File: config.mk
export PLATFORM = asap7
export DESIGN_NAME = rv_main_control
export DESIGN_NICKNAME = d
export VERILOG_FILES = /design/src/rtl/rv_main_control_pkg.sv /design/src/rtl/rv_main_control_decode.sv /design/src/rtl/rv_main_control.sv
export SDC_FILE = /design/constraint.sdc
export NUM_CORES = 1
export LEC_CHECK = 0
export CAP_MARGIN = 10
export CORE_AREA = 1 1 5.1 5.3
export CORNER = BC
export CTS_CLUSTER_DIAMETER = 15
export DETAILED_ROUTE_END_ITERATION = 8
export DIE_AREA = 0 0 6.1 6.3
export DONT_BUFFER_PORTS = 1
export PLACE_DENSITY_LB_ADDON = 0.1
export SLEW_MARGIN = 10
export SYNTH_ARGS = -nofsm -noshare
export SYNTH_HDL_FRONTEND = slang
export SYNTH_SLANG_ARGS = --single-unit
File: constraint.sdc
# times in ps, capacitances in fF
create_clock -name clk -period 240 [get_ports clk]
set_clock_uncertainty 10 [all_clocks]
set_input_delay 24 -clock clk [delete_from_list [all_inputs] [get_ports clk]]
set_output_delay 24 -clock clk [all_outputs]
set_load 1 [all_outputs]
File: src/rtl/rv_main_control_pkg.sv
// rv_pkg: shared definitions for the RV32I-subset main-control decoder.
//   - Opcode constants for the supported instruction formats.
//   - ALUOp encodings handed to the downstream ALU-control block.
//   - ctrl_t: the seven datapath control fields as one packed bundle.
package rv_pkg;

  localparam logic [6:0] OP_R      = 7'b0110011;
  localparam logic [6:0] OP_IMM    = 7'b0010011;
  localparam logic [6:0] OP_LOAD   = 7'b0000011;
  localparam logic [6:0] OP_STORE  = 7'b0100011;
  localparam logic [6:0] OP_BRANCH = 7'b1100011;

  typedef enum logic [1:0] {
    ALUOP_ADD = 2'b00,
    ALUOP_BR  = 2'b01,
    ALUOP_R   = 2'b10,
    ALUOP_I   = 2'b11
  } aluop_e;

  typedef struct packed {
    logic   reg_write;
    logic   alu_src;
    logic   mem_read;
    logic   mem_write;
    logic   mem_to_reg;
    logic   branch;
    aluop_e alu_op;
  } ctrl_t;

  localparam ctrl_t CTRL_NOP = '{
    reg_write:  1'b0,
    alu_src:    1'b0,
    mem_read:   1'b0,
    mem_write:  1'b0,
    mem_to_reg: 1'b0,
    branch:     1'b0,
    alu_op:     ALUOP_ADD
  };

endpackage

File: src/rtl/rv_main_control_decode.sv
// rv_ctrl_decode_comb: purely combinational main-control decode and
// legality check.
//   opcode   in  7  instr[6:0]
//   funct3   in  3  instr[14:12]
//   funct7_5 in  1  instr[30]; only consulted for R-type and I-ALU
//   ctrl     out    decoded control bundle (NOP when illegal)
//   illegal  out 1  encoding is unsupported or illegal
module rv_ctrl_decode_comb
  import rv_pkg::*;
(
  input  logic [6:0] opcode,
  input  logic [2:0] funct3,
  input  logic       funct7_5,
  output ctrl_t      ctrl,
  output logic       illegal
);

  ctrl_t dec;

  // funct7_5 is read only inside the R-type and I-ALU arms, so an X on it
  // for load/store/branch cannot propagate into the decode.
  always_comb begin
    dec     = CTRL_NOP;
    illegal = 1'b0;
    unique case (opcode)
      OP_R: begin
        dec.reg_write = 1'b1;
        dec.alu_op    = ALUOP_R;
        // funct7_5 = 1 only encodes SUB (000) and SRA (101).
        if (funct7_5 && (funct3 != 3'b000) && (funct3 != 3'b101))
          illegal = 1'b1;
      end
      OP_IMM: begin
        dec.reg_write = 1'b1;
        dec.alu_src   = 1'b1;
        dec.alu_op    = ALUOP_I;
        // SLLI must carry funct7_5 = 0; SRLI/SRAI accept either value.
        if ((funct3 == 3'b001) && funct7_5)
          illegal = 1'b1;
      end
      OP_LOAD: begin
        dec.reg_write  = 1'b1;
        dec.alu_src    = 1'b1;
        dec.mem_read   = 1'b1;
        dec.mem_to_reg = 1'b1;
        dec.alu_op     = ALUOP_ADD;
        if (funct3 != 3'b010)
          illegal = 1'b1;
      end
      OP_STORE: begin
        dec.alu_src   = 1'b1;
        dec.mem_write = 1'b1;
        dec.alu_op    = ALUOP_ADD;
        if (funct3 != 3'b010)
          illegal = 1'b1;
      end
      OP_BRANCH: begin
        dec.branch = 1'b1;
        dec.alu_op = ALUOP_BR;
        if ((funct3 == 3'b010) || (funct3 == 3'b011))
          illegal = 1'b1;
      end
      default: begin
        illegal = 1'b1;
      end
    endcase
  end

  assign ctrl = illegal ? CTRL_NOP : dec;

endmodule

File: src/rtl/rv_main_control.sv
// rv_main_control: registered main-control decoder for an RV32I-subset core.
// Outputs reflect the instruction presented one rising edge earlier.
//   clk       in  1  clock, rising edge
//   rst       in  1  synchronous active-high reset
//   valid_in  in  1  instruction fields valid this cycle
//   opcode    in  7  instr[6:0]
//   funct3    in  3  instr[14:12]
//   funct7_5  in  1  instr[30]
//   RegWrite, ALUSrc, MemRead, MemWrite, MemtoReg, Branch  out 1  strobes
//   ALUOp     out 2  00 add, 01 branch cmp, 10 R decode, 11 I decode
//   Illegal   out 1  unsupported/illegal encoding (strobes forced to 0)
//   valid_out out 1  registered valid_in
module rv_main_control
  import rv_pkg::*;
#(
  parameter logic [1:0] RESET_ALUOP = 2'b00
) (
  input  logic       clk,
  input  logic       rst,
  input  logic       valid_in,
  input  logic [6:0] opcode,
  input  logic [2:0] funct3,
  input  logic       funct7_5,
  output logic       RegWrite,
  output logic       ALUSrc,
  output logic       MemRead,
  output logic       MemWrite,
  output logic       MemtoReg,
  output logic       Branch,
  output logic [1:0] ALUOp,
  output logic       Illegal,
  output logic       valid_out
);

  ctrl_t dec_ctrl;
  logic  dec_illegal;

  rv_ctrl_decode_comb u_decode (
    .opcode   (opcode),
    .funct3   (funct3),
    .funct7_5 (funct7_5),
    .ctrl     (dec_ctrl),
    .illegal  (dec_illegal)
  );

  always_ff @(posedge clk) begin
    if (rst) begin
      RegWrite  <= 1'b0;
      ALUSrc    <= 1'b0;
      MemRead   <= 1'b0;
      MemWrite  <= 1'b0;
      MemtoReg  <= 1'b0;
      Branch    <= 1'b0;
      ALUOp     <= RESET_ALUOP;
      Illegal   <= 1'b0;
      valid_out <= 1'b0;
    end else if (!valid_in) begin
      RegWrite  <= 1'b0;
      ALUSrc    <= 1'b0;
      MemRead   <= 1'b0;
      MemWrite  <= 1'b0;
      MemtoReg  <= 1'b0;
      Branch    <= 1'b0;
      ALUOp     <= ALUOP_ADD;
      Illegal   <= 1'b0;
      valid_out <= 1'b0;
    end else begin
      // dec_ctrl is already the NOP bundle when dec_illegal is set.
      RegWrite  <= dec_ctrl.reg_write;
      ALUSrc    <= dec_ctrl.alu_src;
      MemRead   <= dec_ctrl.mem_read;
      MemWrite  <= dec_ctrl.mem_write;
      MemtoReg  <= dec_ctrl.mem_to_reg;
      Branch    <= dec_ctrl.branch;
      ALUOp     <= dec_ctrl.alu_op;
      Illegal   <= dec_illegal;
      valid_out <= 1'b1;
    end
  end

endmodule

# [Word level (Yosys, flattened, before mapping)]
# Cells that the tools add are included.
[classes] n_reduce_logical=10 n_mux=12 n_bitwise=1 eq_ne=10
[op_table] cell="$eq A7 B6 Y1 const B" n=2
[op_table] cell="$mux W1" n=10
[op_table] cell="$reduce_or A3 Y1" n=3
[op_table] cell="$eq A7 B2 Y1 const B" n=1
[op_table] cell="$eq A7 B5 Y1 const B" n=1
[op_table] cell="$eq A7 B7 Y1 const B" n=1
[op_table] cell="$eq A3 B2 Y1 const B" n=2
[op_table] cell="$pmux W2 S3" n=1
[op_table] cell="$pmux W1 S4" n=1
[op_table] cell="$reduce_or A2 Y1" n=2
[op_table] cell="$eq A3 B1 Y1 const B" n=1
[op_table] cell="$logic_and A1 B1 Y1" n=3
[op_table] cell="$ne A3 B2 Y1 const B" n=1
[op_table] cell="$ne A3 B3 Y1 const B" n=1
[op_table] cell="$reduce_bool A3 Y1" n=1
[op_table] cell="$logic_or A1 B1 Y1" n=1
[op_table] cell="$not A1 Y1" n=1
[word_totals] register_bits=9

# [Depth between registers and ports, before layout]
# Gate-level depths: netlist of run 1.
[logic_depth] word_depth=6 mapped_depth=5

# [Cells and area by module]
# From an unflattened synthesis of run 1, not the netlist that was laid out.
[unflattened] cells_unflattened=67 area_unflattened_um2=7.961
[by_module_without_submodules] mod="rv_main_control" n_inst=1 area_each_um2=4.578 cells_each=32 seq_area_each_um2=2.916
[by_module_without_submodules] mod="rv_ctrl_decode_comb" n_inst=1 area_each_um2=3.383 cells_each=35 seq_area_each_um2=0.000

# [Worst setup path after synthesis of run 1]
# No wires, ideal clock.
[synth_timing] path_kind="input-to-reg" from="input opcode[5]" to="register Branch" arrival_time_ps=122.9 path_slack_ps=91.7 t_required_ps=214.6 path_buffers=0 stages=5 path_cell_list="NAND2x1 > AO31x2 > AO221x1 > AND3x4 > AND5x2"
[synth_via] elab_chain_len=4 word_cells_on_any_way=9 cone_classes="eq/ne (5); mux (2); reduce/logical (2)"
[synth_rtl] item="from (decl)" line="rv_main_control.sv:21" text="input logic [6:0] opcode,"
[synth_rtl] item="$eq A7 B2 Y1 or $eq A7 B6 Y1 (tied branches)" line="rv_main_control_decode.sv:25" text="unique case (opcode)"
[synth_rtl] item="$reduce_or A2 Y1 (no line)"
[synth_rtl] item="$pmux W1 S4" line="rv_main_control_decode.sv:25"
[synth_rtl] item="$reduce_or A3 Y1 (no line)"
[synth_rtl] item="to (signal assigned)" line="rv_main_control.sv:74" text="Branch <= dec_ctrl.branch;"
[synth_rtl] item="to (decl)" line="rv_main_control.sv:29" text="output logic Branch,"
# Several ways; a longest one is shown, not always the timed one.
# A chain may end at the register's enable or synchronous reset.

# [Worst setup path in the final report of run 1]
[layout_timing] from="input opcode[4]" to="register Branch"
# The elaborated chain is that of the path after synthesis.

==> results of run 1 <==
## cells in the final DEF (no fill, tap or decap)
| master | synthesis | routed |
|---|---|---|
| AND3x1 | 1 | 1 |
| DFFHQNx1 | 9 | 9 |
| AO21x1 | 1 | 1 |
| INVx2 | 1 | 1 |
| NAND2x1 | 2 | 2 |
| NOR2x1 | 2 | 2 |
| OA211x2 | 1 | 1 |
| AND4x2 | 5 | 5 |
| AND2x2 | 2 | 2 |
| NAND2x2 | 1 | 1 |
| AO221x1 | 1 | 1 |
| BUFx2 | 1 | 12 |
| OA21x2 | 1 | 1 |
| XOR2x2 | 1 | 1 |
| INVx1 | 17 | 17 |
| NOR3x1 | 1 | 1 |
| AND3x4 | 1 | 1 |
| OR4x1 | 3 | 3 |
| AND5x2 | 2 | 2 |
| AO31x2 | 1 | 1 |
## cells by family after synthesis
group                  Yosys count
AO/OA/AOI/OAI                    5
buffers and inverters           19
flip-flops                       9
AND/OR/NAND/NOR                 20
XOR/XNOR                         1
## metal layers
metal  vias to the layer above  wire length (µm)  GRT usage  share of wire
M5                           0                 9     0.0207          0.075
M3                          36                53     0.0765           0.44
M6                           0                 0          0              0
M7                           -                 0          0              0
M2                         242                39     0.0727           0.33
M4                          17                17     0.0356           0.14
M1                         198                 -          -              -
## where the power goes
part	total [W]	switching (W)	internal, W
registers	0.0000574	0.000000208	0.0000572
logic	0.0000139	0.00000705	0.00000686
clock network	0.0000411	0.0000191	0.0000220
## final cells by class
cell class | instances | area, µm²
multi-input combinational | 26 | 3.44
timing repair buffer | 8 | 0.583
fill | 97 | 7.79
clock buffer | 4 | 0.292
inverter | 18 | 0.802
sequential | 9 | 2.62
tap | 30 | 0.875
## how the worst max path moves through the flow
stage,cells after the start,endpoint,slack (ps)
floorplan,5,Branch,92
global placement,5,MemtoReg,88
detailed placement,5,Branch,87
CTS,6,Branch,111
global route,6,Branch,107
finish,6,Branch,110
## stage by stage
stage               cells  power [W]  utilization  cell area (µm²)
global placement       83  0.0000695        0.472             7.74
CTS                    95   0.000113        0.525             8.62
global route           95   0.000115        0.525             8.62
floorplan              54  0.0000689            -             6.94
detailed placement     83  0.0000696        0.472             7.74
finish                 95   0.000112        0.525             8.62
## state kept, by name, summed over array words and instances, names as in the netlist
signal and cells:
ALUOp 2, ALUSrc 1, Branch 1, Illegal 1, MemWrite 1, MemtoReg 1, RegWrite 1, valid_out 1
## timing repair
item                                    CTS  global route
hold endpoints to repair                  6             0
endpoints found under the setup margin    0             0
hold buffers                              8             0
==> results.yml, run 1 <==
cells_and_area:
  drive_above_1_share: 0.431
  syn2layout_area_growth_pct: 24.2
  fin_nets: 80
  diodes: 0
timing:
  min_period_over_period: 0.543
  worst_pin_slew_ps: 37.6
  setup_tns_ps: 0
  fmax_mhz: 7670
  hold_ws_ps: 0.924
  relSlewSlack: 0.882
  rsz0062_at_grt: "false"
  setup_viol: 0
  hold_viol_final: 0
  setup_ws_ps: 110
  slew_viol_final: 0
  min_period_ps: 130
setup_path:
  path_cells: "BUFx2 -> INVx2 -> OA211x2 -> OA21x2 -> AND3x4 -> AND5x2"
  cp-start-kind: "input pin"
  startpoint: "opcode[4]"
  slowest_delay_ps: 30
  slowest_stage: "AND5x2"
  path_class: "input pin to register"
  required_ps: 250
  crit_path_max_fanout: 8
  end_kind: "register"
  crit_buf_inv: 2
  cp_top_family: "simple AND/OR/NAND/NOR gates"
  worstPathArrival_ps: 141
floorplanning:
  io_pins: 24
  num_rows: 15
  die_height_um: 6.30
  coreArea_um2: 16.4
  dieArea_um2: 38.4
  die_w_um: 6.10
  initial_core_util: 0.423
global_route:
  grt_first_pass_wirelength_um: 202
  grt.overflow.total: 0
  gr-usage-all-layers: 0.0414
  first_global_vias: 510
  grt_max_degree: 10
logic_synthesis:
  synth_fa_ha_area_frac: 0
  yosys_register_bits: 9
  synth_top_cell_area_share: 0.378
  yosys_warnings: 1
  yosysMostFrequentCell: "INVx1"
  synthSimpleGateAreaFrac: 0.374
  synthXorXnorAreaFrac: 0.0231
  synth_compound_area_frac: 0.0987
  synth_comb_area_leader: "simple AND/OR/NAND/NOR gates"
  ys_seq_area_frac: 0.378
  syn_nets: 68
  ys_async_sr_fraction: 0
  syn_area_um2: 6.94
  yosys_most_used_dff: "DFFHQNx1"
  ys_types: 20
  yosys-top-cells-area: "DFFHQNx1, INVx1, AND5x2"
  synth_common_cells: "INVx1, DFFHQNx1, AND4x2, OR4x1"
  syn_inst: 54
  yosysTopAreaCell: "DFFHQNx1"
  avgSynthCellArea_um2: 0.129
routing:
  num_vias: 493
  drc_errors: 0
  ant_nets: 0
  drt_pass1_iterations: 2
  first_iter_violations: 6
  vias_per_cell: 5.19
  post_drt_wl_per_cell_um: 1.26
  totalWireLength_um: 120
power:
  leakagePower_nw: 4.51
  vdd_ir_drop_max_uv: 4030
  powerDensity_nw_per_um2: 13000
place:
  gp_congestion: 0.474
  port_buffers: 0
  dp_hpwl_um: 95.8
  dp_slack_ps: 87.2
run_status:
  status: "finished, final reports clean"
clock_network:
  postCtsSetupBuffers: 0
  clkSinkCount: 9
  clk_pin_slew_ps: 12
  cts_buffer_depth: 2
  root_buffer: "BUFx2"
  cts_buffers: 3
  tritoncts: "done"
  cts_resized: 0
  cts_htree_levels: 1
worst_hold_path:
  holdCritPathClass: "input pin to register"
  hp-start: "opcode[6]"
  holdPathEnd: "Branch"
  hold_depth: 2
job:
  drv_cap: 0
Note: power is estimated with default switching activity, not from simulation.
==> run 2, diff against run 1 <==
==> constraint.sdc (replaced) <==
# times in ps, capacitances in fF
create_clock -name clk -period 130 [get_ports clk]
set_clock_uncertainty 10 [all_clocks]
set_input_delay 13 -clock clk [delete_from_list [all_inputs] [get_ports clk]]
set_output_delay 13 -clock clk [all_outputs]
set_load 1 [all_outputs]
==> run 2 against run 1 <==
Effect of this change: clock power up 85%; critical path depth increased by 1; non-clock buffer count rose by 6; die area unchanged; first-iteration DRC count shrank 100%; final area rose by 6.4%; sequential power up 85%; final cell count up 6.3%; global-route usage increased by 0.14 points.
==> results.yml, run 2 (synthesis results as in run 1) <==
cells_and_area:
  drive_above_1_share: 0.507
  layout_common_cells: "INVx1, BUFx2, DFFHQNx1"
  final_area_um2: 9.17
  regMostFlops: "ALUOp"
  multiInputGateArea_um2: 3.50
  largest_register_ffs: 2
  stdcell_count: 101
  diodes: 0
  regArea_um2: 2.62
  fillerInstances: 101
  fin_nets: 86
  syn2layout_area_growth_pct: 32.1
  layout_commonest_cell: "INVx1"
routing:
  drt-m2-wl_um: 37
  drt_pass1_iterations: 1
  first_iter_violations: 0
  wl_m3_um: 52
  totalWireLength_um: 120
  post_drt_wl_per_cell_um: 1.19
  num_vias: 493
  drc_errors: 0
  vias_per_cell: 4.88
  ant_nets: 0
  route.m4.wl_um: 16
global_route:
  grt.busiest_layer: "M3"
  m2_usage: 0.0677
  first_global_vias: 563
  grt_first_pass_wirelength_um: 205
  grt_max_degree: 10
  gr-usage-all-layers: 0.0427
  grtUsagem4: 0.0390
  grt.overflow.total: 0
  grtUsagem3: 0.0757
place:
  port_buffers: 0
  dp_hpwl_um: 91.5
  placed_area_um2: 8.08
  numPlacedInstances: 86
  dp_slack_ps: -7.17
  gp_congestion: 0.515
clock_network:
  tritoncts: "done"
  cts_hold_buf: 11
  postCtsSetupBuffers: 0
  cts_buffers: 3
  cts_buffer_depth: 2
  cts_resized: 0
  cts_htree_levels: 1
  root_buffer: "BUFx2"
  clk_pin_slew_ps: 13
  clkSinkCount: 9
job:
  drv_cap: 0
timing:
  slew_viol_final: 0
  hold_viol_final: 0
  min_period_over_period: 0.960
  rsz0062_at_grt: "false"
  worst_pin_slew_ps: 27.9
  setup_viol: 0
  relSlewSlack: 0.913
  fmax_mhz: 8010
  setup_ws_ps: 5.21
  hold_ws_ps: 2.61
  min_period_ps: 125
worst_hold_path:
  hp-start: "opcode[4]"
  holdCritPathClass: "input pin to register"
setup_path:
  worstPathArrival_ps: 136
  crit_path_max_fanout: 8
  path_class: "input pin to register"
  required_ps: 141
  end_kind: "register"
  cp-start-kind: "input pin"
  startpoint: "opcode[4]"
floorplanning:
  coreArea_um2: 16.4
  dieArea_um2: 38.4
  die_height_um: 6.30
  io_pins: 24
  initial_core_util: 0.423
  die_w_um: 6.10
  num_rows: 15
run_status:
  status: "finished, final reports clean"
power:
  vdd_ir_drop_max_uv: 6180
  powerDensity_nw_per_um2: 23000
  leakagePower_nw: 5.06
run 2: cell types whose count changed in the layout (fill, tap and decap cells not counted):
cell     delta
BUFx2       +3
BUFx3       +3
INVx1       -1
INVx2       +1
NAND2x1     -1
NAND2x2     +1
run 2: area by class of cell:
cell class | instances | area share
inverters | 18 | 0.0890
well taps | 30 | 0.0954
flip-flops and latches | 9 | 0.286
repair buffers | 14 | 0.116
clock buffers | 4 | 0.0318
multi-input cells | 26 | 0.382
run 2: power breakdown:
group	switching (W)	leakage, nW	internal [W]
Combinational	0.0000139	3.41	0.0000148
Sequential	0.000000382	1.47	0.000106
Clock	0.0000354	0.174	0.0000407
run 2: final timing paths:
check                  end  slack (ps)  cells past startpoint
hold / removal    ALUOp[1]           3                      3
setup / recovery    ALUSrc           5                      7
run 2: worst max-delay path, cell delays in order:
cell	delay, ps
BUFx2	15
INVx2	7
OA211x2	19
OA21x2	15
AND3x4	25
AND4x2	26
BUFx2	13
run 2: through the flow:
| step | power, W | utilization | setup TNS [ps] |
|---|---|---|---|
| final | 0.000211 | 0.559 | 0 |
| after global routing | 0.000217 | 0.559 | 0 |
| after CTS | 0.000212 | 0.559 | 0 |
| after detailed placement | 0.000131 | 0.492 | -46.8 |
| after global placement | 0.000131 | 0.492 | -43.1 |
| after floorplan | 0.000127 | - | -13.9 |
run 2: metal layers:
layer / share of wire / vias to the layer above
M1: - / 210
M2: 0.31 / 233
M3: 0.43 / 29
M4: 0.13 / 21
M5: 0.10 / 0
M6: 0 / 0
M7: 0 / -
